This design was run with modified .lib files in place of the original ASAP7 PDK's. Gate delays, capacitances and power were changed (see the excerpt below), so these are not the results of the original ASAP7. The PDK's .lef, .gds and wire RC files are unchanged.

--- src/rtl/code_stream_aligner_pkg.sv ---
// code_stream_aligner_pkg: constants, state encoding and helpers shared by the
// code stream aligner and the upstream literal/distance packer.
//   OUT_W        aligned output word width (fixed at 32)
//   BUF_W        bit-buffer width (2 * OUT_W)
//   LEN_W        width of the code-length field (legal values 0..32)
//   CNT_W        width of the buffered-bit counter (0..64)
//   MAX_CODE_LEN longest code the packer may present
package code_stream_aligner_pkg;

    localparam int unsigned OUT_W        = 32;
    localparam int unsigned BUF_W        = 64;
    localparam int unsigned LEN_W        = 6;
    localparam int unsigned CNT_W        = 7;
    localparam int unsigned MAX_CODE_LEN = 32;

    localparam logic [CNT_W-1:0] WORD_BITS = 7'(OUT_W);
    localparam logic [LEN_W-1:0] MAX_LEN   = 6'(MAX_CODE_LEN);

    typedef enum logic [1:0] {
        StRun,
        StDrain,
        StTail,
        StDone
    } state_e;

    // Number of bytes needed to hold 'bits' bits (ceil(bits / 8)), for 1..32 bits.
    function automatic logic [2:0] bytes_for_bits(input logic [CNT_W-1:0] bits);
        return 3'((bits + 7'd7) >> 3);
    endfunction

endpackage

--- src/rtl/code_stream_aligner_if.sv ---
// code_stream_aligner_if: code input, flush control and aligned word output of
// one Deflate lane aligner.
//   in_valid/in_ready/in_code/in_len  packed code handshake (LSB first on the wire)
//   flush_req/flush_done              end-of-block request and completion pulse
//   out_valid/out_ready/out_data      aligned 32-bit word handshake
//   out_bytes/out_last                valid bytes in the word, final word of block
//   stat_bits                         bits accepted in block (CODE_STREAM_STATS_EN only)
// master: the side feeding codes and draining words; slave: the aligner.
interface code_stream_aligner_if;
    import code_stream_aligner_pkg::*;

    logic             in_valid;
    logic             in_ready;
    logic [OUT_W-1:0] in_code;
    logic [LEN_W-1:0] in_len;
    logic             flush_req;
    logic             flush_done;
    logic             out_valid;
    logic             out_ready;
    logic [OUT_W-1:0] out_data;
    logic [2:0]       out_bytes;
    logic             out_last;
`ifdef CODE_STREAM_STATS_EN
    logic [31:0]      stat_bits;
`endif

    modport master (
        output in_valid, in_code, in_len, flush_req, out_ready,
`ifdef CODE_STREAM_STATS_EN
        input  stat_bits,
`endif
        input  in_ready, flush_done, out_valid, out_data, out_bytes, out_last
    );

    modport slave (
        input  in_valid, in_code, in_len, flush_req, out_ready,
`ifdef CODE_STREAM_STATS_EN
        output stat_bits,
`endif
        output in_ready, flush_done, out_valid, out_data, out_bytes, out_last
    );

endinterface

--- src/rtl/code_stream_aligner_bit_inserter.sv ---
// code_stream_aligner_bit_inserter: combinational masked shift-OR of a code
// into the 64-bit bit buffer at a dynamic bit offset.
//   acc_in   current buffer contents (bits at/above offset must be zero)
//   code     packed code, LSB first; bits at/above len are discarded
//   len      number of valid code bits, 0..32 (already clamped)
//   offset   bit position where the first code bit lands
//   acc_out  buffer with the code merged in
module code_stream_aligner_bit_inserter
    import code_stream_aligner_pkg::*;
(
    input  logic [BUF_W-1:0] acc_in,
    input  logic [OUT_W-1:0] code,
    input  logic [LEN_W-1:0] len,
    input  logic [CNT_W-1:0] offset,
    output logic [BUF_W-1:0] acc_out
);

    logic [BUF_W-1:0] one;
    logic [BUF_W-1:0] mask;
    logic [BUF_W-1:0] code_ext;

    always_comb begin
        one      = {{(BUF_W-1){1'b0}}, 1'b1};
        // len = 0 yields an all-zero mask, so the insert degenerates to a no-op.
        mask     = (one << len) - one;
        code_ext = {{(BUF_W-OUT_W){1'b0}}, code} & mask;
        acc_out  = acc_in | (code_ext << offset);
    end

endmodule

--- src/rtl/code_stream_aligner.sv ---
// code_stream_aligner: accumulates variable-length LSB-first codes into a
// 64-bit bit buffer and emits aligned 32-bit words. A flush drains the buffer,
// zero-pads the final partial word, tags it last with its byte count and then
// pulses flush_done.
//   clk    core clock
//   rst_n  asynchronous active-low reset; discards all buffered bits
//   bus    code_stream_aligner_if.slave (code in, flush, aligned words out)
// Optional: define CODE_STREAM_STATS_EN to add bus.stat_bits, a saturating
// count of code bits accepted in the current block.
module code_stream_aligner
    import code_stream_aligner_pkg::*;
(
    input logic                  clk,
    input logic                  rst_n,
    code_stream_aligner_if.slave bus
);

    state_e           state_q, state_d;
    logic [BUF_W-1:0] bits_q, bits_d;
    logic [CNT_W-1:0] cnt_q, cnt_d;
    logic             ready_en_q;

    logic             out_valid;
    logic             out_fire;
    logic             in_ready;
    logic             in_fire;
    logic [CNT_W-1:0] cnt_after_out;
    logic [LEN_W-1:0] len_clamped;
    logic [BUF_W-1:0] bits_shifted;
    logic [BUF_W-1:0] bits_inserted;

    // Output side: full words in RUN/DRAIN, the padded partial word in TAIL.
    always_comb begin
        out_valid = 1'b0;
        unique case (state_q)
            StRun, StDrain: out_valid = (cnt_q >= WORD_BITS);
            StTail:         out_valid = 1'b1;
            default:        out_valid = 1'b0;
        endcase
    end

    // Input side sees the buffer as it will be after this cycle's word leaves,
    // which lets a word go out and a code come in on the same cycle.
    always_comb begin
        out_fire      = out_valid && bus.out_ready;
        cnt_after_out = (out_fire && (state_q != StTail)) ? cnt_q - WORD_BITS : cnt_q;
        bits_shifted  = out_fire ? {{OUT_W{1'b0}}, bits_q[BUF_W-1:OUT_W]} : bits_q;
        in_ready      = ready_en_q && (state_q == StRun) && (cnt_after_out <= WORD_BITS);
        in_fire       = bus.in_valid && in_ready;
        len_clamped   = (bus.in_len > MAX_LEN) ? MAX_LEN : bus.in_len;
    end

    code_stream_aligner_bit_inserter u_bit_inserter (
        .acc_in  (bits_shifted),
        .code    (bus.in_code),
        .len     (len_clamped),
        .offset  (cnt_after_out),
        .acc_out (bits_inserted)
    );

    always_comb begin
        state_d = state_q;
        bits_d  = bits_shifted;
        cnt_d   = cnt_after_out;

        if (in_fire) begin
            bits_d = bits_inserted;
            cnt_d  = cnt_after_out + {1'b0, len_clamped};
        end

        unique case (state_q)
            StRun: begin
                // A code accepted alongside flush_req still belongs to this block.
                if (bus.flush_req) begin
                    state_d = StDrain;
                end
            end
            StDrain: begin
                if (cnt_q < WORD_BITS) begin
                    state_d = (cnt_q != '0) ? StTail : StDone;
                end
            end
            StTail: begin
                if (out_fire) begin
                    state_d = StDone;
                    bits_d  = '0;
                    cnt_d   = '0;
                end
            end
            StDone: begin
                state_d = StRun;
            end
            default: begin
                state_d = StRun;
            end
        endcase
    end

    always_ff @(posedge clk or negedge rst_n) begin
        if (!rst_n) begin
            state_q    <= StRun;
            bits_q     <= '0;
            cnt_q      <= '0;
            ready_en_q <= 1'b0;
        end else begin
            state_q    <= state_d;
            bits_q     <= bits_d;
            cnt_q      <= cnt_d;
            ready_en_q <= 1'b1;
        end
    end

    // Buffer bits at/above cnt are always zero, so the tail word is already padded.
    assign bus.in_ready   = in_ready;
    assign bus.out_valid  = out_valid;
    assign bus.out_data   = bits_q[OUT_W-1:0];
    assign bus.out_bytes  = (state_q == StTail) ? bytes_for_bits(cnt_q) : 3'd4;
    assign bus.out_last   = (state_q == StTail);
    assign bus.flush_done = (state_q == StDone);

`ifdef CODE_STREAM_STATS_EN
    logic [31:0] stat_q, stat_d;
    logic [32:0] stat_sum;

    always_comb begin
        stat_d   = stat_q;
        stat_sum = {1'b0, stat_q} + {27'b0, len_clamped};
        if (state_q == StDone) begin
            stat_d = '0;
        end else if (in_fire) begin
            stat_d = stat_sum[32] ? '1 : stat_sum[31:0];
        end
    end

    always_ff @(posedge clk or negedge rst_n) begin
        if (!rst_n) begin
            stat_q <= '0;
        end else begin
            stat_q <= stat_d;
        end
    end

    assign bus.stat_bits = stat_q;
`endif

    a_len_legal: assert property (@(posedge clk) disable iff (!rst_n)
        (bus.in_valid && in_ready) |-> (bus.in_len <= MAX_LEN));

    a_flush_in_run: assert property (@(posedge clk) disable iff (!rst_n)
        bus.flush_req |-> (state_q == StRun));

endmodule

--- src/flat_wrapper.sv ---
// flat-port wrapper written by rule: the top's interface ports become plain ports
module code_stream_aligner_flat import code_stream_aligner_pkg::*;
  (clk, rst_n, bus_in_valid, bus_in_code, bus_in_len, bus_flush_req, bus_out_ready, bus_in_ready, bus_flush_done, bus_out_valid, bus_out_data, bus_out_bytes, bus_out_last);
  code_stream_aligner_if bus_i ();
  input logic clk;
  input logic rst_n;
  input wire logic [$bits(bus_i.in_valid)-1:0] bus_in_valid;
  input wire logic [$bits(bus_i.in_code)-1:0] bus_in_code;
  input wire logic [$bits(bus_i.in_len)-1:0] bus_in_len;
  input wire logic [$bits(bus_i.flush_req)-1:0] bus_flush_req;
  input wire logic [$bits(bus_i.out_ready)-1:0] bus_out_ready;
  output wire logic [$bits(bus_i.in_ready)-1:0] bus_in_ready;
  output wire logic [$bits(bus_i.flush_done)-1:0] bus_flush_done;
  output wire logic [$bits(bus_i.out_valid)-1:0] bus_out_valid;
  output wire logic [$bits(bus_i.out_data)-1:0] bus_out_data;
  output wire logic [$bits(bus_i.out_bytes)-1:0] bus_out_bytes;
  output wire logic [$bits(bus_i.out_last)-1:0] bus_out_last;
  assign bus_i.in_valid = bus_in_valid;
  assign bus_i.in_code = bus_in_code;
  assign bus_i.in_len = bus_in_len;
  assign bus_i.flush_req = bus_flush_req;
  assign bus_i.out_ready = bus_out_ready;
  assign bus_in_ready = bus_i.in_ready;
  assign bus_flush_done = bus_i.flush_done;
  assign bus_out_valid = bus_i.out_valid;
  assign bus_out_data = bus_i.out_data;
  assign bus_out_bytes = bus_i.out_bytes;
  assign bus_out_last = bus_i.out_last;
  code_stream_aligner u_core (.clk(clk), .rst_n(rst_n), .bus(bus_i));
endmodule
--- config.mk ---
export PLATFORM = asap7
export DESIGN_NAME = code_stream_aligner_flat
export DESIGN_NICKNAME = d
export VERILOG_FILES = /design/src/rtl/code_stream_aligner_pkg.sv /design/src/rtl/code_stream_aligner_if.sv /design/src/rtl/code_stream_aligner_bit_inserter.sv /design/src/rtl/code_stream_aligner.sv /design/src/flat_wrapper.sv
export SDC_FILE = /design/constraint.sdc
export NUM_CORES = 1
export LEC_CHECK = 0
export BC_NLDM_LIB_FILES = /design/modified/asap7sc7p5t_AO_RVT_FF_nldm_211120.lib /design/modified/asap7sc7p5t_INVBUF_RVT_FF_nldm_220122.lib /design/modified/asap7sc7p5t_OA_RVT_FF_nldm_211120.lib /design/modified/asap7sc7p5t_SIMPLE_RVT_FF_nldm_211120.lib /design/modified/asap7sc7p5t_SEQ_RVT_FF_nldm_220123.lib
export BUFFER_PORTS_ARGS = -buffer_cell BUFx3_ASAP7_75t_R
export CORE_MARGIN = 1.5
export CORE_UTILIZATION = 62
export CORNER = BC
export DETAILED_ROUTE_END_ITERATION = 10
export GPL_ROUTABILITY_DRIVEN = 0
export HOLD_SLACK_MARGIN = 3.0
export PLACE_DENSITY = 0.86
export SYNTH_ARGS = -nofsm -noshare
export SYNTH_HDL_FRONTEND = slang
export SYNTH_HIERARCHICAL = 1
export SYNTH_MINIMUM_KEEP_SIZE = 0
export SYNTH_SLANG_ARGS = --single-unit
--- constraint.sdc ---
# times in ps, capacitances in fF
create_clock -name clk -period 1022 [get_ports clk]
set_input_delay 306.6 -clock clk [delete_from_list [all_inputs] [get_ports clk]]
set_output_delay 306.6 -clock clk [all_outputs]
set_load 5 [all_outputs]
--- asap7_excerpts/config.mk ---
# From asap7/config.mk (excerpt)
# The design's config.mk overrides what is set with ?=.
export DONT_USE_CELLS          = *x1p*_ASAP7* *xp*_ASAP7*
export DONT_USE_CELLS          += SDF* ICG*
export PLACE_DENSITY ?= 0.60
export MIN_ROUTING_LAYER       ?= M2
export MIN_CLK_ROUTING_LAYER   ?= M4
export MAX_ROUTING_LAYER       ?= M7
--- asap7_excerpts/tech.lef ---
# From asap7/lef/asap7_tech_1x_201209.lef (excerpt)
LAYER M2
  TYPE ROUTING ;
  DIRECTION HORIZONTAL ;
  WIDTH 0.018 ;
  PITCH 0.045 0.036 ;
END M2
LAYER M3
  TYPE ROUTING ;
  DIRECTION VERTICAL ;
  PITCH 0.036 ;
  WIDTH 0.018 ;
END M3
LAYER M4
  TYPE ROUTING ;
  DIRECTION HORIZONTAL ;
  PITCH 0.048 ;
  WIDTH 0.024 ;
END M4
LAYER M5
  TYPE ROUTING ;
  DIRECTION VERTICAL ;
  PITCH 0.048 ;
  WIDTH 0.024 ;
END M5
LAYER M6
  TYPE ROUTING ;
  DIRECTION HORIZONTAL ;
  PITCH 0.064 ;
  WIDTH 0.032 ;
END M6
LAYER M7
  TYPE ROUTING ;
  DIRECTION VERTICAL ;
  PITCH 0.064 ;
  WIDTH 0.032 ;
  TYPE ROUTING ;
  DIRECTION VERTICAL ;
END M7
# From asap7/lef/asap7sc7p5t_28_R_1x_220121a.lef (excerpt)
SITE asap7sc7p5t
  CLASS CORE ;
  SIZE 0.054 BY 0.270 ;
END asap7sc7p5t
--- asap7_excerpts/setRC.tcl ---
# From asap7/setRC.tcl (excerpt)
# kohm/um and fF/um, for estimates until the routed wires are extracted.
set_layer_rc -layer M2 -resistance 4.62311E-02 -capacitance 1.84542E-01
set_layer_rc -layer M3 -resistance 3.63251E-02 -capacitance 1.53955E-01
set_layer_rc -layer M4 -resistance 2.03083E-02 -capacitance 1.89434E-01
set_layer_rc -layer M5 -resistance 1.93005E-02 -capacitance 1.71593E-01
set_layer_rc -layer M6 -resistance 1.18619E-02 -capacitance 1.76146E-01
set_layer_rc -layer M7 -resistance 1.25311E-02 -capacitance 1.47030E-01
set_wire_rc -signal -resistance 3.23151E-02 -capacitance 1.73323E-01
set_wire_rc -clock -resistance 5.13971E-02 -capacitance 1.44549E-01
--- asap7_excerpts/modified/cells.lib ---
/* Modified .lib (not the original ASAP7 values) */
/* Excerpt of the modified library that the flow read. It holds, for a selection of cell families,
   the type with the most instances after synthesis (run 1). Some cells of the worst setup path
   after layout (run 1) are included. Delay tables are given for some arcs of that path, cut to the
   rows and columns near its slews and loads. Where several tables fit an arc's edges, the slowest
   sets its delay; tables that set no delay on this path are left out. Further tables are examples,
   with their first few index points only. Units and nominal conditions, the same in each file, are
   given once. Everything else is left out. */
/* /design/modified/asap7sc7p5t_AO_RVT_FF_nldm_211120.lib (modified) */
library (asap7sc7p5t_AO_RVT_FF_nldm_211120) {
  delay_model : table_lookup;
  capacitive_load_unit (1,ff);
  leakage_power_unit : "1pW";
  time_unit : "1ps";
  voltage_unit : "1V";
  input_threshold_pct_fall : 50;
  input_threshold_pct_rise : 50;
  nom_voltage : 0.77;
  output_threshold_pct_fall : 50;
  output_threshold_pct_rise : 50;
  slew_lower_threshold_pct_fall : 10;
  slew_lower_threshold_pct_rise : 10;
  slew_upper_threshold_pct_fall : 90;
  slew_upper_threshold_pct_rise : 90;
  lu_table_template (delay_template_7x7_x1) {
    variable_1 : input_net_transition;
    variable_2 : total_output_net_capacitance;
  }
  power_lut_template (power_template_7x7_x1) {
    variable_1 : input_transition_time;
    variable_2 : total_output_net_capacitance;
  }
  cell (AO21x1_ASAP7_75t_R) {
    area : 0.08748;
    leakage_power () {
      value : 77.0942;
    }
    pin (Y) {
      direction : output;
      function : "(A1 * A2) + (B)";
      timing () {
        related_pin : "B";
        timing_sense : positive_unate;
        timing_type : combinational;
        when : "(!A1 * A2)";
        cell_fall (delay_template_7x7_x1) {
          index_1 ("20, 40, 80");
          index_2 ("0.72, 1.44");
          values ( \
            "24.0099, 26.9223", \
            "28.2671, 31.2909", \
            "34.6249, 37.7934" \
          );
        }
      }
      internal_power () {
        related_pin : "B";
        when : "(!A1 * !A2)";
        rise_power (power_template_7x7_x1) {
          index_1 ("5, 10");
          index_2 ("0.72, 1.44, 2.88");
          values ( \
            "0.169406, 0.177375, 0.184287", \
            "0.161272, 0.167829, 0.174983" \
          );
        }
      }
    }
    pin (A1) {
      direction : input;
      capacitance : 0.713009;
      rise_capacitance : 0.713009;
      fall_capacitance : 0.703337;
    }
    pin (A2) {
      direction : input;
      capacitance : 0.729299;
      rise_capacitance : 0.729299;
      fall_capacitance : 0.729101;
    }
    pin (B) {
      direction : input;
      capacitance : 0.729632;
      rise_capacitance : 0.720841;
      fall_capacitance : 0.729632;
    }
  }
}
/* /design/modified/asap7sc7p5t_INVBUF_RVT_FF_nldm_220122.lib (modified) */
library (asap7sc7p5t_INVBUF_RVT_FF_nldm_211120) {
  lu_table_template (delay_template_7x7_x1) {
    variable_1 : input_net_transition;
    variable_2 : total_output_net_capacitance;
  }
  cell (BUFx2_ASAP7_75t_R) {
    area : 0.0729;
    leakage_power () {
      value : 105.244;
    }
    pin (Y) {
      direction : output;
      function : "A";
    }
    pin (A) {
      direction : input;
      capacitance : 0.559731;
      rise_capacitance : 0.559731;
      fall_capacitance : 0.559405;
    }
  }
  cell (BUFx3_ASAP7_75t_R) {
    area : 0.08748;
    pin (Y) {
      direction : output;
      function : "A";
      timing () {
        related_pin : "A";
        timing_sense : positive_unate;
        timing_type : combinational;
        cell_rise (delay_template_7x7_x1) {
          index_1 ("5, 10");
          index_2 ("1.44, 2.88");
          values ( \
            "18.5586, 21.2331", \
            "21.0045, 23.6442" \
          );
        }
      }
    }
    pin (A) {
      direction : input;
      capacitance : 0.672708;
      rise_capacitance : 0.672565;
      fall_capacitance : 0.672708;
    }
  }
  cell (INVx1_ASAP7_75t_R) {
    area : 0.04374;
    leakage_power () {
      value : 32.6162;
    }
    pin (Y) {
      direction : output;
      function : "!A";
      timing () {
        related_pin : "A";
        timing_sense : negative_unate;
        timing_type : combinational;
        cell_fall (delay_template_7x7_x1) {
          index_1 ("5, 10, 20");
          index_2 ("2.88, 5.76, 11.52");
          values ( \
            "11.8698, 20.007, 36.2402", \
            "13.871, 21.929, 38.132", \
            "17.5179, 25.924, 42.0112" \
          );
        }
      }
    }
    pin (A) {
      direction : input;
      capacitance : 0.69739;
      rise_capacitance : 0.697352;
      fall_capacitance : 0.69739;
    }
  }
}
/* /design/modified/asap7sc7p5t_OA_RVT_FF_nldm_211120.lib (modified) */
library (asap7sc7p5t_OA_RVT_FF_nldm_211120) {
  lu_table_template (delay_template_7x7_x1) {
    variable_1 : input_net_transition;
    variable_2 : total_output_net_capacitance;
  }
  cell (OA21x2_ASAP7_75t_R) {
    area : 0.10206;
    leakage_power () {
      value : 144.439;
    }
    pin (Y) {
      direction : output;
      function : "(A1 * B) + (A2 * B)";
      timing () {
        related_pin : "A1";
        timing_sense : positive_unate;
        timing_type : combinational;
        cell_rise (delay_template_7x7_x1) {
          index_1 ("5, 10");
          index_2 ("1.44, 2.88, 5.76");
          values ( \
            "15.3067, 17.7833, 22.0255", \
            "16.737, 19.2141, 23.453" \
          );
        }
      }
    }
    pin (A1) {
      direction : input;
      capacitance : 0.704927;
      rise_capacitance : 0.695537;
      fall_capacitance : 0.704927;
    }
    pin (A2) {
      direction : input;
      capacitance : 0.739279;
      rise_capacitance : 0.739279;
      fall_capacitance : 0.7392;
    }
    pin (B) {
      direction : input;
      capacitance : 0.725406;
      rise_capacitance : 0.725406;
      fall_capacitance : 0.717347;
    }
  }
}
/* /design/modified/asap7sc7p5t_SIMPLE_RVT_FF_nldm_211120.lib (modified) */
library (asap7sc7p5t_SIMPLE_RVT_FF_nldm_250407) {
  lu_table_template (delay_template_7x7) {
    variable_1 : input_net_transition;
    variable_2 : total_output_net_capacitance;
  }
  power_lut_template (power_template_7x7) {
    variable_1 : input_transition_time;
    variable_2 : total_output_net_capacitance;
  }
  cell (AND2x2_ASAP7_75t_R) {
    area : 0.08748;
    cell_leakage_power : 149.879;
    leakage_power () {
      value : 149.879;
    }
    pin (Y) {
      direction : output;
      function : "(A * B)";
      internal_power () {
        related_pin : "B";
        rise_power (power_template_7x7) {
          index_1 ("5, 10, 20");
          index_2 ("1.44, 2.88");
          values ( \
            "0.687194, 0.710142", \
            "0.676803, 0.696862", \
            "0.663726, 0.676133" \
          );
        }
      }
    }
    pin (A) {
      direction : input;
      capacitance : 0.582493;
      rise_capacitance : 0.582493;
      fall_capacitance : 0.570863;
    }
    pin (B) {
      direction : input;
      capacitance : 0.594321;
      rise_capacitance : 0.593423;
      fall_capacitance : 0.594321;
    }
  }
  cell (AND4x2_ASAP7_75t_R) {
    area : 0.11664;
    pin (Y) {
      direction : output;
      function : "(A * B * C * D)";
      timing () {
        related_pin : "C";
        timing_sense : positive_unate;
        timing_type : combinational;
        cell_fall (delay_template_7x7) {
          index_1 ("20, 40");
          index_2 ("1.44, 2.88, 5.76");
          values ( \
            "32.1381, 35.9282, 42.5149", \
            "40.5289, 44.5305, 51.2419" \
          );
        }
      }
    }
    pin (A) {
      direction : input;
      capacitance : 0.676553;
      rise_capacitance : 0.675441;
      fall_capacitance : 0.676553;
    }
    pin (B) {
      direction : input;
      capacitance : 0.632051;
      rise_capacitance : 0.632051;
      fall_capacitance : 0.620797;
    }
    pin (C) {
      direction : input;
      capacitance : 0.629708;
      rise_capacitance : 0.629708;
      fall_capacitance : 0.61809;
    }
    pin (D) {
      direction : input;
      capacitance : 0.647971;
      rise_capacitance : 0.647971;
      fall_capacitance : 0.635377;
    }
  }
  cell (FAx1_ASAP7_75t_R) {
    area : 0.20412;
    cell_leakage_power : 199.239;
    leakage_power () {
      value : 199.239;
    }
    pin (CON) {
      direction : output;
      function : "(!A * !B) + (!A * !CI) + (!B * !CI)";
      timing () {
        related_pin : "A";
        timing_sense : negative_unate;
        timing_type : combinational;
        cell_rise (delay_template_7x7) {
          index_1 ("5, 10");
          index_2 ("0.72, 1.44");
          values ( \
            "21.4905, 27.2738", \
            "23.5626, 29.3653" \
          );
        }
      }
    }
    pin (SN) {
      direction : output;
      function : "(A * B * !CI) + (A * !B * CI) + (!A * B * CI) + (!A * !B * !CI)";
    }
    pin (A) {
      direction : input;
      capacitance : 2.30891;
      rise_capacitance : 2.30891;
      fall_capacitance : 2.30678;
    }
    pin (B) {
      direction : input;
      capacitance : 2.53344;
      rise_capacitance : 2.52974;
      fall_capacitance : 2.53344;
    }
    pin (CI) {
      direction : input;
      capacitance : 1.86596;
      rise_capacitance : 1.86342;
      fall_capacitance : 1.86596;
    }
  }
  cell (NAND2x1_ASAP7_75t_R) {
    area : 0.08748;
    cell_leakage_power : 99.311;
    leakage_power () {
      value : 99.311;
    }
    pin (Y) {
      direction : output;
      function : "(!A) + (!B)";
      timing () {
        related_pin : "A";
        timing_sense : negative_unate;
        timing_type : combinational;
        cell_rise (delay_template_7x7) {
          index_1 ("5, 10");
          index_2 ("0.72, 1.44, 2.88");
          values ( \
            "10.5467, 13.2698, 18.563", \
            "12.7758, 15.5152, 20.8444" \
          );
        }
      }
    }
    pin (A) {
      direction : input;
      capacitance : 1.29478;
      rise_capacitance : 1.29478;
      fall_capacitance : 1.25437;
    }
    pin (B) {
      direction : input;
      capacitance : 1.29666;
      rise_capacitance : 1.29473;
      fall_capacitance : 1.29666;
    }
  }
  cell (NOR2x1_ASAP7_75t_R) {
    area : 0.08748;
    cell_leakage_power : 39.4507;
    leakage_power () {
      value : 39.4507;
    }
    pin (Y) {
      direction : output;
      function : "(!A * !B)";
      timing () {
        related_pin : "A";
        timing_sense : negative_unate;
        timing_type : combinational;
        cell_rise (delay_template_7x7) {
          index_1 ("5, 10");
          index_2 ("0.72, 1.44");
          values ( \
            "6.79579, 8.68784", \
            "8.01646, 9.9689" \
          );
        }
      }
    }
    pin (A) {
      direction : input;
      capacitance : 1.06765;
      rise_capacitance : 1.0317;
      fall_capacitance : 1.06765;
    }
    pin (B) {
      direction : input;
      capacitance : 1.08211;
      rise_capacitance : 1.08211;
      fall_capacitance : 1.08019;
    }
  }
  cell (OR2x2_ASAP7_75t_R) {
    area : 0.08748;
    pin (Y) {
      direction : output;
      function : "(A) + (B)";
      timing () {
        related_pin : "A";
        timing_sense : positive_unate;
        timing_type : combinational;
        cell_fall (delay_template_7x7) {
          index_1 ("40, 80, 160, 320");
          index_2 ("11.52, 23.04");
          values ( \
            "66.4451, 90.6396", \
            "75.976, 100.301", \
            "89.6958, 114.223", \
            "109.805, 134.777" \
          );
        }
      }
    }
    pin (A) {
      direction : input;
      capacitance : 0.769319;
      rise_capacitance : 0.752425;
      fall_capacitance : 0.769319;
    }
    pin (B) {
      direction : input;
      capacitance : 0.766536;
      rise_capacitance : 0.766536;
      fall_capacitance : 0.765771;
    }
  }
  cell (OR3x1_ASAP7_75t_R) {
    area : 0.08748;
    cell_leakage_power : 98.289;
    leakage_power () {
      value : 98.289;
    }
    pin (Y) {
      direction : output;
      function : "(A) + (B) + (C)";
    }
    pin (A) {
      direction : input;
      capacitance : 0.875951;
      rise_capacitance : 0.875951;
      fall_capacitance : 0.874306;
    }
    pin (B) {
      direction : input;
      capacitance : 0.821671;
      rise_capacitance : 0.805956;
      fall_capacitance : 0.821671;
    }
    pin (C) {
      direction : input;
      capacitance : 0.865999;
      rise_capacitance : 0.848438;
      fall_capacitance : 0.865999;
    }
  }
  cell (TIEHIx1_ASAP7_75t_R) {
    area : 0.04374;
    cell_leakage_power : 0.761064;
    leakage_power () {
      value : 0.761064;
    }
    pin (H) {
      direction : output;
      function : "1";
    }
  }
  cell (XNOR2x2_ASAP7_75t_R) {
    area : 0.16038;
    cell_leakage_power : 143.559;
    leakage_power () {
      value : 143.559;
    }
    pin (Y) {
      direction : output;
      function : "(A * B) + (!A * !B)";
      timing () {
        related_pin : "A";
        timing_sense : non_unate;
        timing_type : combinational;
        cell_rise (delay_template_7x7) {
          index_1 ("5, 10, 20");
          index_2 ("1.44, 2.88");
          values ( \
            "36.4941, 40.4848", \
            "38.5276, 42.5278", \
            "42.0867, 46.0817" \
          );
        }
      }
    }
    pin (A) {
      direction : input;
      capacitance : 1.27704;
      rise_capacitance : 1.26948;
      fall_capacitance : 1.27704;
    }
    pin (B) {
      direction : input;
      capacitance : 1.19692;
      rise_capacitance : 1.19692;
      fall_capacitance : 1.0835;
    }
  }
}
/* /design/modified/asap7sc7p5t_SEQ_RVT_FF_nldm_220123.lib (modified) */
library (asap7sc7p5t_SEQ_RVT_FF_nldm_220123) {
  lu_table_template (delay_template_7x7) {
    variable_1 : input_net_transition;
    variable_2 : total_output_net_capacitance;
  }
  power_lut_template (passive_power_template_7x1) {
    variable_1 : input_transition_time;
  }
  cell (DFFASRHQNx1_ASAP7_75t_R) {
    area : 0.37908;
    leakage_power () {
      value : 297.447;
    }
    pin (QN) {
      direction : output;
      function : "IQN";
      timing () {
        related_pin : "CLK";
        timing_sense : non_unate;
        timing_type : rising_edge;
        cell_rise (delay_template_7x7) {
          index_1 ("5, 10");
          index_2 ("0.72, 1.44");
          values ( \
            "57.6325, 63.1422", \
            "59.996, 65.5216" \
          );
        }
      }
    }
    pin (CLK) {
      direction : input;
      capacitance : 0.56353;
      rise_capacitance : 0.56353;
      fall_capacitance : 0.563313;
      internal_power () {
        when : "(!D * !RESETN * !SETN * !QN)";
        rise_power (passive_power_template_7x1) {
          index_1 ("5, 10, 20");
          values ( \
            "0.43485, 0.428558, 0.422464" \
          );
        }
      }
    }
    pin (D) {
      direction : input;
      capacitance : 0.69824;
      rise_capacitance : 0.69824;
      fall_capacitance : 0.694972;
    }
    pin (RESETN) {
      direction : input;
      capacitance : 0.899258;
      rise_capacitance : 0.899258;
      fall_capacitance : 0.896339;
    }
    pin (SETN) {
      direction : input;
      capacitance : 1.3042;
      rise_capacitance : 1.30156;
      fall_capacitance : 1.3042;
    }
    ff (IQN,IQNN) {
      clear : "!SETN";
      clocked_on : "CLK";
      next_state : "!D";
      preset : "!RESETN";
    }
  }
}
The following results are with the modified .lib, not the original.
Cells and area after synthesis (run 1), for the excerpt's cell types:

Instances and area
* AO21x1: number 136, total area 11.897 um^2
* AND2x2: number 116, total area 10.148 um^2
* BUFx2: number 102, total area 7.436 um^2
* NOR2x1: number 91, total area 7.961 um^2
* OA21x2: number 76, total area 7.757 um^2
* DFFASRHQNx1: number 74, total area 28.052 um^2
* INVx1: number 67, total area 2.931 um^2
* NAND2x1: number 51, total area 4.461 um^2
* OR3x1: number 37, total area 3.237 um^2
* OR2x2: number 26, total area 2.274 um^2
* BUFx3: number 14, total area 1.225 um^2
* XNOR2x2: number 4, total area 0.642 um^2
* FAx1: number 2, total area 0.408 um^2
* AND4x2: number 1, total area 0.117 um^2
* TIEHIx1: number 1, total area 0.044 um^2
* other types (34): number 310, total area 39.672 um^2
* all cells: number 1108, total area 128.260 um^2

Cell delays on the worst setup path of the routed design (run 1):

Extracted parasitics: loads include the wires, and delays are computed at the effective capacitance, not at the whole load.

* path type: input -> register
* arrival at the input port: 306.6 ps

Arcs
* BUFx3: timing arc A to Y, transitions rise to rise, wire delay to the input 0.0 ps, input transition 0.1 ps, output load 1.45 fF, cell delay 16.2 ps
* INVx1: timing arc A to Y, transitions rise to fall, wire delay to the input 0.1 ps, input transition 9.9 ps, output load 7.69 fF, cell delay 27.1 ps
* AND2x2: timing arc A to Y, transitions fall to fall, wire delay to the input 0.4 ps, input transition 50.8 ps, output load 17.90 fF, cell delay 82.2 ps
* OR2x2: timing arc A to Y, transitions fall to fall, wire delay to the input 4.2 ps, input transition 92.7 ps, output load 15.87 fF, cell delay 86.4 ps
* OR5x1: timing arc E to Y, transitions fall to fall, wire delay to the input 1.7 ps, input transition 83.5 ps, output load 1.36 fF, cell delay 74.9 ps
* AND4x2: timing arc C to Y, transitions fall to fall, wire delay to the input 0.1 ps, input transition 29.1 ps, output load 3.14 fF, cell delay 40.1 ps
* OR3x2: timing arc C to Y, transitions fall to fall, wire delay to the input 0.7 ps, input transition 25.7 ps, output load 2.96 fF, cell delay 54.7 ps
* AND2x4: timing arc B to Y, transitions fall to fall, wire delay to the input 0.2 ps, input transition 27.7 ps, output load 2.25 fF, cell delay 34.4 ps
* AO32x1: timing arc B1 to Y, transitions fall to fall, wire delay to the input 0.2 ps, input transition 12.1 ps, output load 1.42 fF, cell delay 32.6 ps
* OR4x1: timing arc D to Y, transitions fall to fall, wire delay to the input 0.3 ps, input transition 18.4 ps, output load 0.76 fF, cell delay 49.0 ps
* AND2x2: timing arc A to Y, transitions fall to fall, wire delay to the input 0.1 ps, input transition 18.9 ps, output load 0.98 fF, cell delay 33.1 ps
* AO21x1: timing arc B to Y, transitions fall to fall, wire delay to the input 0.1 ps, input transition 20.2 ps, output load 0.93 fF, cell delay 24.9 ps

* data arrival time: 870.3 ps
* required time: 1098.6 ps
* path slack: 228.4 ps

The following results are with the modified .lib, not the original.
==> results of run 1 <==
## flip-flops by register name, summed over array words and instances (netlist names)
signal / cells
u_core/bits_q: 64
u_core/cnt_q: 7
u_core/state_q: 2
u_core/ready_en_q: 1
## cells in the mapped netlist, types with 2 or more instances
cell type / number / share of area [%]
BUFx3: 14 / 0.95
AOI21x1: 39 / 3.5
OR2x2: 26 / 1.8
OR5x1: 7 / 0.64
MAJx2: 2 / 0.20
OR4x1: 16 / 1.3
OA221x2: 2 / 0.36
XNOR2x2: 4 / 0.50
OA211x2: 49 / 4.5
BUFx2: 102 / 5.8
BUFx4f: 3 / 0.27
INVx1: 67 / 2.3
NAND2x1: 51 / 3.5
AND2x2: 116 / 7.9
BUFx6f: 4 / 0.45
OA31x2: 5 / 0.85
OA33x2: 3 / 0.34
OR3x1: 37 / 2.5
AND4x1: 12 / 0.95
AO31x2: 3 / 0.55
NOR2x1: 91 / 6.2
NAND3x1: 3 / 0.38
AO222x2: 7 / 0.95
AND3x1: 51 / 3.5
DFFASRHQNx1: 74 / 22
AOI22x1: 2 / 0.23
FAx1: 2 / 0.32
OA21x2: 76 / 6.0
AO32x1: 15 / 1.4
OAI21x1: 10 / 0.91
AO211x2: 10 / 1.8
OA22x2: 4 / 0.45
AO21x1: 136 / 9.3
AO221x1: 49 / 5.6
AOI211x1: 2 / 0.27
## how the worst max path moves through the flow
stage,slack (ps),to
floorplan,192,u_core/bits_q[52]$_DFF_PN0_
global placement,156,u_core/bits_q[25]$_DFF_PN0_
detailed placement,149,u_core/bits_q[49]$_DFF_PN0_
CTS,240,u_core/bits_q[49]$_DFF_PN0_
global route,226,u_core/bits_q[25]$_DFF_PN0_
finish,228,u_core/bits_q[49]$_DFF_PN0_
## worst reg2reg max path: stages, from the launching register on
cell and delay, ps:
DFFASRHQNx1 123, INVx1 34, BUFx3 78, INVx1 155, AND2x2 94, OA211x2 37, OR3x1 51, AO32x1 41
OR2x2 32, AND2x2 28, AO21x1 24
## report_power, final
group	internal [mW]	switching (mW)
registers	0.209	0.0373
clock network	0.0319	0.0474
logic	0.678	0.576
total	0.919	0.661
## cells by family after synthesis
group / share of synthesized area [%]
compound gates: 37.38
xor+xnor: 0.5002
fa+ha+maj: 0.5229
buf+inv: 10.01
flops: 21.87
other cells: 0.03410
simple gates: 29.68
## layout make-up
| cell class | instances | area, um2 | area share, % |
|---|---|---|---|
| Clock inverter | 7 | 0.5832 | 0.4335 |
| Tap cell | 104 | 3.033 | 2.254 |
| Sequential cell | 74 | 28.05 | 20.85 |
| Clock buffer | 9 | 0.9185 | 0.6828 |
| Inverter | 68 | 2.989 | 2.222 |
| Timing Repair Buffer | 94 | 8.340 | 6.199 |
| Multi-Input combinational cell | 841 | 87.33 | 64.92 |
| Tie cell | 75 | 3.281 | 2.438 |
## stage by stage
| step | std cells | instance area [um2] | utilization, % |
|---|---|---|---|
| CTS | 1272 | 134.5 | 66.71 |
| floorplan | 1182 | 131.5 | - |
| global route | 1272 | 134.5 | 66.71 |
| detailed placement | 1256 | 133.0 | 65.96 |
| finish | 1272 | 134.5 | 66.71 |
| global placement | 1256 | 133.0 | 65.96 |
## routing by layer
metal	track usage (%)	part of all wire [%]
M5	3.600	3.9
M4	3.128	16
M6	0.02059	0.063
M7	0.4145	0.38
M3	24.11	48
M2	28.44	32
==> impl_metrics.py, run 1 <==
metrics = {
    "power_and_ir_drop": {
        "power.leakage_nw": 100.8,
        "powerDensity_nw_per_um2": 11750,
        "max-vdd-ir-drop_v": 0.003261,
        "power.total_mw": 1.580,
    },
    "floorplan": {
        "pin_count": 82,
        "num_rows": 52,
        "initial_core_util_pct": 63.60,
        "die_x_um": 17.38,
        "die_y_um": 17.38,
        "core_area_um2": 201.7,
        "die_area_um2": 302.2,
    },
    "clock_network": {
        "clk_latency_ps": 83,
        "clkTransAtPathRegs_ps": 32,
        "htree_levels": 3,
        "holdBufCountCts": 0,
        "root_buffer": "BUFx4",
        "clockBufferDepth": 2,
        "ctsResizeCount": 0,
        "cts_tree": "done",
        "cts.sinks": 74,
        "postCtsSetupBuffers": 0,
        "numCtsBuffers": 9,
    },
    "global_route": {
        "grt_max_degree": 93,
        "grt_usage_pct": 12.23,
        "grt.overflow.total": 0,
        "grt_pass1_wl_um": 4866,
        "grt_pass1_vias": 9467,
    },
    "min_path": {
        "worstHoldStart": "u_core/bits_q[62]$_DFF_PN0_",
        "hold_path_end": "u_core/bits_q[62]$_DFF_PN0_",
        "min_delay_path_depth": 2,
        "hp-class": "register to register",
    },
    "sta": {
        "timing.final.crit_share_pct": 77.65,
        "finalHoldViolCount": 0,
        "setup_slack_ps": 228.4,
        "finalMaxSlewViolations": 0,
        "setup-tns-final_ps": 0,
        "max_freq_mhz": 1260,
        "setup_viol": 0,
        "worst_pin_slew_ps": 296.9,
        "hold_ws_ps": 85.39,
        "min_period_ps": 793.6,
        "slew-limit-headroom_pct": 7.206,
        "clock_skew_ps": 5.405,
        "rsz0062_at_grt": "no",
    },
    "yosys": {
        "ys_ff_latch": 74,
        "synth_top_flop_cell": "DFFASRHQNx1",
        "netlist_instances": 1108,
        "syn_area_per_cell_um2": 0.1158,
        "ys_seq_area_share_pct": 21.87,
        "async_flop_share_pct": 100.0,
        "ys_warn_count": 34,
        "synth.cell_area_um2": 128.3,
        "ys_types": 49,
    },
    "worst_setup_path": {
        "worst_path_max_delay_cell": "OR2x2",
        "crit_top_cell": "AND2x2",
        "crit_chain": "BUFx3 -> INVx1 -> AND2x2 -> OR2x2 -> OR5x1 -> AND4x2 -> OR3x2 -> AND2x4 -> AO32x1 -> OR4x1 -> AND2x2 -> AO21x1",
        "path_max_fanout": 19,
        "critPathCaptureType": "register",
        "critical_path_buf_inv_count": 2,
        "crit_start": "bus_in_len[5]",
        "slowest_delay_ps": 86,
        "reg2reg_depth": 10,
        "ff2ff_setup_slack_ps": 322,
        "worstPathArrival_ps": 870,
        "cp.required_ps": 1099,
        "timing.rr.start": "u_core/cnt_q[3]$_DFF_PN0_",
        "r2r-end": "u_core/bits_q[56]$_DFF_PN0_",
        "worstSetupPathType": "input pin to register",
        "crit_path_start_kind": "input pin",
        "critical-path-top-delay-family": "simple AND/OR/NAND/NOR gates",
        "cp.depth": 12,
    },
    "routing": {
        "wl_um": 3155,
        "drtAntennaViolNets": 0,
        "wl_per_cell_um": 2.480,
        "wl_m4_um": 499,
        "dr.first_iter.drc_count": 450,
        "first_pass_iters": 5,
        "drc": 0,
        "m2Wirelength_um": 1000,
        "vias_per_cell": 8.618,
        "vias": 10960,
        "wl_m3_um": 1516,
    },
    "final_layout": {
        "final_common_cell": "AO21x1",
        "area_growth_pct": 4.889,
        "fillers": 1120,
        "layout-drive-gt1-share_pct": 36.47,
        "layout_common_cells": "136 x AO21x1, 116 x AND2x2, 92 x BUFx3",
        "diodes": 0,
        "fin_nets": 1208,
    },
    "outcome": {
        "status": "complete, no violations",
    },
    "placement": {
        "numPortBuffers": 81,
        "post-place-ws_ps": 149.2,
        "dpl.hpwl_um": 2361,
    },
    "run": {
        "cap_violations": 0,
    },
}
Note: power is estimated with default switching activity, not from simulation.
==> run 2, diff against run 1 <==
Clock period 1022 ps to 760 ps, I/O delays scaled along.
The following results are with the modified .lib, not the original.
==> run 2 against run 1 <==
Sequential cell count unchanged. Non-clock buffer count increased by 11. Sequential power increased by 35%. Clock-buffer cell count unchanged. Critical path type unchanged. Power increased by 34%. Final cell count increased by 0.86%. Final area increased by 1.1%. Critical path depth increased by 3. Largest power group unchanged. Wire length increased by 1.8%.
==> impl_metrics.py, run 2 (same netlist as run 1, synthesis figures left out) <==
metrics = {
    "outcome": {
        "status": "complete, no violations",
    },
    "routing": {
        "vias": 11060,
        "drtAntennaViolNets": 0,
        "top_layer_used": "M5",
        "dr.first_iter.drc_count": 496,
        "drc": 0,
        "wl_um": 3211,
        "m2Wirelength_um": 1003,
        "wl_per_cell_um": 2.503,
        "wl_m4_um": 519,
        "vias_per_cell": 8.619,
        "wl_m3_um": 1549,
        "first_pass_iters": 4,
    },
    "floorplan": {
        "core_area_um2": 201.7,
        "initial_core_util_pct": 63.60,
        "die_area_um2": 302.2,
        "pin_count": 82,
        "die_y_um": 17.38,
        "num_rows": 52,
        "die_x_um": 17.38,
    },
    "worst_setup_path": {
        "worst_path_max_delay_cell": "BUFx3",
        "crit_path_start_kind": "input pin",
        "crit_top_cell": "INVx1",
        "worstPathArrival_ps": 745,
        "slowest_delay_ps": 55,
        "path_max_fanout": 20,
        "critical-path-top-delay-family": "simple AND/OR/NAND/NOR gates",
        "critPathCaptureType": "register",
        "worstSetupPathType": "input pin to register",
        "critical_path_buf_inv_count": 5,
        "cp.required_ps": 834,
        "crit_chain": "BUFx3 -> INVx1 -> NAND2x1 -> INVx1 -> BUFx3 -> INVx1 -> AND3x1 -> AOI211x1 -> OR2x2 -> AO32x1 -> AO222x2 -> OR2x2 -> AND2x2 -> AOI21x1 -> NOR2x1",
    },
    "sta": {
        "rsz0062_at_grt": "no",
        "setup_viol": 0,
        "timing.final.crit_share_pct": 88.30,
        "setup-tns-final_ps": 0,
        "slew-limit-headroom_pct": 21.09,
        "worst_pin_slew_ps": 252.5,
        "clock_skew_ps": 5.523,
        "finalHoldViolCount": 0,
        "min_period_ps": 671.1,
        "max_freq_mhz": 1490,
        "finalMaxSlewViolations": 0,
    },
    "final_layout": {
        "layout-drive-gt1-share_pct": 37.07,
        "area_growth_pct": 5.991,
        "layout_common_cells": "136 x AO21x1, 116 x AND2x2, 100 x BUFx3",
        "fin_nets": 1219,
        "diodes": 0,
        "top_register": "u_core/bits_q",
        "largest_reg_flops": 64,
        "final_common_cell": "AO21x1",
        "reg_top3": "u_core/bits_q (64), u_core/cnt_q (7), u_core/state_q (2)",
    },
    "clock_network": {
        "root_buffer": "BUFx4",
        "clkTransAtPathRegs_ps": 34,
        "clk_latency_ps": 84,
        "clockBufferDepth": 2,
        "holdBufCountCts": 0,
        "cts.sinks": 74,
        "numCtsBuffers": 9,
        "ctsResizeCount": 0,
        "cts_tree": "done",
        "htree_levels": 3,
        "postCtsSetupBuffers": 0,
    },
    "run": {
        "cap_violations": 0,
    },
    "power_and_ir_drop": {
        "comb_power_share_pct": 79.1,
        "internal_power_mw": 1.223,
        "swShare_pct": 42.29,
        "power.total_mw": 2.119,
        "power.switching_mw": 0.8961,
        "powerDensity_nw_per_um2": 15590,
        "power_frac_seq_pct": 15.6,
        "max-vdd-ir-drop_v": 0.004207,
        "p_clk_share_pct": 5.3,
        "power.leakage_nw": 102.1,
    },
    "global_route": {
        "grt_pass1_vias": 9440,
        "grt_max_degree": 72,
        "grt_usage_pct": 12.50,
        "grt.overflow.total": 0,
        "grt_pass1_wl_um": 4944,
    },
    "placement": {
        "numPortBuffers": 81,
        "dpl.hpwl_um": 2413,
    },
    "min_path": {
        "hp-class": "register to register",
    },
}
## run 2: cell type report
type	instances	area [um2]
Multi-Input combinational cell	841	87.33
Fill cell	1101	65.73
Sequential cell	74	28.05
Timing Repair Buffer	105	9.477
Tie cell	75	3.281
Tap cell	104	3.033
Inverter	68	2.989
Clock buffer	9	0.9185
Clock inverter	7	0.8602
## run 2: per-stage QoR
stage               hold WS, ps  cells  cell area (um2)  utilization (%)  setup WS [ps]
floorplan                 81.36   1182            131.5                -          8.738
global route              88.80   1283            135.9            67.41          79.77
finish                    87.00   1283            135.9            67.41          88.89
detailed placement        84.32   1267            134.2            66.53          13.37
global placement          86.07   1267            134.2            66.53          23.20
CTS                       85.89   1283            135.9            67.41          100.7
## run 2: routing by layer
metal  vias up  GRT usage, %
M7           -             0
M6           0             0
M5           0         3.507
M4         108         3.167
M3        1108         25.03
M2        5817         29.06
M1        4025             -
## run 2: final timing paths
kind	startpoint	end	slack [ps]	cells after the start
worst max-delay path	bus_in_len[5]	u_core/bits_q[29]$_DFF_PN0_	89	15
worst min-delay path	u_core/bits_q[59]$_DFF_PN0_	u_core/bits_q[59]$_DFF_PN0_	87	2
worst max register to register	u_core/cnt_q[0]$_DFF_PN0_	u_core/bits_q[31]$_DFF_PN0_	189	11
worst min register to register	u_core/bits_q[59]$_DFF_PN0_	u_core/bits_q[59]$_DFF_PN0_	87	2
max in group asynchronous	rst_n	u_core/bits_q[29]$_DFF_PN0_	475	2
min in group asynchronous	rst_n	u_core/bits_q[22]$_DFF_PN0_	155	1
## run 2: tightest hold or removal path: cells and delay by family (launching register included)
kind / cells / cell delay (ps)
flops: 1 / 75
compound gates: 1 / 23
simple gates: 1 / 14
## run 2: power groups by stage
stage	combinational [mW]	clock, mW	sequential (mW)
floorplan	1.51	0	0.320
global placement	1.65	0	0.335
detailed placement	1.66	0	0.336
CTS	1.66	0.111	0.331
global route	1.72	0.116	0.334
finish	1.68	0.112	0.331
==> run 3, diff against run 2 <==
Settings changed: CORE_UTILIZATION 62 to 35, PLACE_DENSITY 0.86 to 0.55.
The following results are with the modified .lib, not the original.
==> run 3 against run 2 <==
Hold slack got worse by 1.6 ps. Fmax is 1.2% higher. Clock skew is 0.30 ps higher. Highest routed layer unchanged. Via count down 0.34%. Die area increased by 62%. Final area up 0.91%. Utilization down 29 points. Global-route usage fell by 3.3 points. Register-to-register slack improved by 11 ps. Clock-buffer cell count is 1 higher.
==> impl_metrics.py, run 3 (same netlist as run 1, synthesis figures left out) <==
metrics = {
    "placement": {
        "placed_cell_area_um2": 135.6,
        "post-place-ws_ps": 16.64,
        "dpl.hpwl_um": 2885,
        "dp_cells": 1305,
        "numPortBuffers": 81,
    },
    "floorplan": {
        "pin_count": 82,
        "die_area_um2": 490.3,
        "num_rows": 70,
        "core_area_um2": 361.3,
        "die_x_um": 22.14,
        "initial_core_util_pct": 35.50,
        "die_y_um": 22.14,
    },
    "final_layout": {
        "fin_nets": 1221,
        "reg_top3": "u_core/bits_q (64), u_core/cnt_q (7), u_core/state_q (2)",
        "design_area_um2": 137.2,
        "area_growth_pct": 6.957,
        "largest_reg_flops": 64,
        "final_util_pct": 37.97,
        "top_register": "u_core/bits_q",
        "layout_common_cells": "136 x AO21x1, 116 x AND2x2, 98 x BUFx3",
        "final_common_cell": "AO21x1",
        "layout-drive-gt1-share_pct": 37.17,
        "stdcell_count": 1321,
        "diodes": 0,
    },
    "sta": {
        "finalMaxSlewViolations": 0,
        "setup_slack_ps": 97.06,
        "clock_skew_ps": 5.823,
        "setup-tns-final_ps": 0,
        "max_freq_mhz": 1508,
        "min_period_ps": 662.9,
        "rsz0062_at_grt": "no",
        "timing.final.crit_share_pct": 87.23,
        "setup_viol": 0,
        "finalHoldViolCount": 0,
        "worst_pin_slew_ps": 236.7,
        "hold_ws_ps": 85.37,
        "slew-limit-headroom_pct": 26.05,
    },
    "worst_setup_path": {
        "path_max_fanout": 21,
        "critPathCaptureType": "register",
        "worstPathArrival_ps": 740,
        "crit_path_start_kind": "input pin",
        "cp.required_ps": 837,
        "ff2ff_setup_slack_ps": 200,
        "worstSetupPathType": "input pin to register",
    },
    "clock_network": {
        "numCtsBuffers": 9,
        "root_buffer": "BUFx4",
        "holdBufCountCts": 0,
        "clk_latency_ps": 84,
        "clkTransAtPathRegs_ps": 33,
        "clockBufferDepth": 2,
        "postCtsSetupBuffers": 0,
        "ctsResizeCount": 0,
        "cts.sinks": 74,
        "htree_levels": 3,
        "cts_tree": "done",
    },
    "global_route": {
        "grt_usage_pct": 9.156,
        "grt_pass1_vias": 9199,
        "grt_max_degree": 72,
        "grt_pass1_wl_um": 5605,
        "grt.overflow.total": 0,
    },
    "routing": {
        "drtAntennaViolNets": 0,
        "drc": 0,
        "vias_per_cell": 8.342,
        "wl_um": 3809,
        "vias": 11020,
        "dr.first_iter.drc_count": 380,
        "first_pass_iters": 4,
        "wl_per_cell_um": 2.883,
    },
    "min_path": {
        "hp-class": "register to register",
    },
    "outcome": {
        "status": "complete, no violations",
    },
    "run": {
        "cap_violations": 0,
    },
    "power_and_ir_drop": {
        "powerDensity_nw_per_um2": 15630,
        "power.leakage_nw": 102.8,
        "power.total_mw": 2.144,
        "max-vdd-ir-drop_v": 0.003169,
    },
}
run 3: cell types whose count changed in the layout (fill, tap and decap cells not counted):
cell,before,now
BUFx3,100,98
BUFx4f,0,1
BUFx6f,5,9
CKINVDCx5p33,1,0
INVx4,0,1
INVx5,2,1
run 3: worst paths after layout:
path | start | cells after the start | to
hold / removal | u_core/bits_q[59]$_DFF_PN0_ | 2 | u_core/bits_q[59]$_DFF_PN0_
min in group asynchronous | rst_n | 1 | u_core/bits_q[20]$_DFF_PN0_
max in group asynchronous | rst_n | 2 | u_core/bits_q[15]$_DFF_PN0_
setup reg to reg | u_core/cnt_q[0]$_DFF_PN0_ | 12 | u_core/bits_q[29]$_DFF_PN0_
hold reg to reg | u_core/bits_q[59]$_DFF_PN0_ | 2 | u_core/bits_q[59]$_DFF_PN0_
setup / recovery | bus_in_len[5] | 14 | u_core/bits_q[51]$_DFF_PN0_
run 3: metal layers:
| metal | wire (um) | GRT usage (%) | vias to the layer above |
|---|---|---|---|
| M7 | 0 | 0 | - |
| M6 | 0 | 0 | 0 |
| M5 | 72 | 1.419 | 0 |
| M4 | 392 | 2.508 | 64 |
| M3 | 1787 | 17.40 | 725 |
| M2 | 1557 | 23.28 | 6202 |
| M1 | - | - | 4029 |
run 3: cell type report:
class | count | area, um2
Clock buffer | 10 | 1.035
Multi-Input combinational cell | 841 | 87.33
Tap cell | 140 | 4.082
Tie cell | 75 | 3.281
Clock inverter | 6 | 0.5249
Timing Repair Buffer | 107 | 9.885
Fill cell | 1887 | 224.1
Inverter | 68 | 2.989
Sequential cell | 74 | 28.05
run 3: critical path, cell delays in order:
cell and delay (ps):
BUFx3 17, INVx1 20, NAND2x1 31, INVx1 26
BUFx3 55, OR4x1 69, AND3x1 32, AO32x1 44
OA211x2 31, OR2x2 41, AO222x2 44, OR3x1 39
AND2x2 32, AO21x1 24
run 3: where the power goes:
group | internal, mW | switching (mW) | leakage, nW
registers | 0.281 | 0.0503 | 12.4
clock network | 0.0453 | 0.0647 | 1.33
logic | 0.904 | 0.799 | 89.1
total | 1.23 | 0.914 | 103
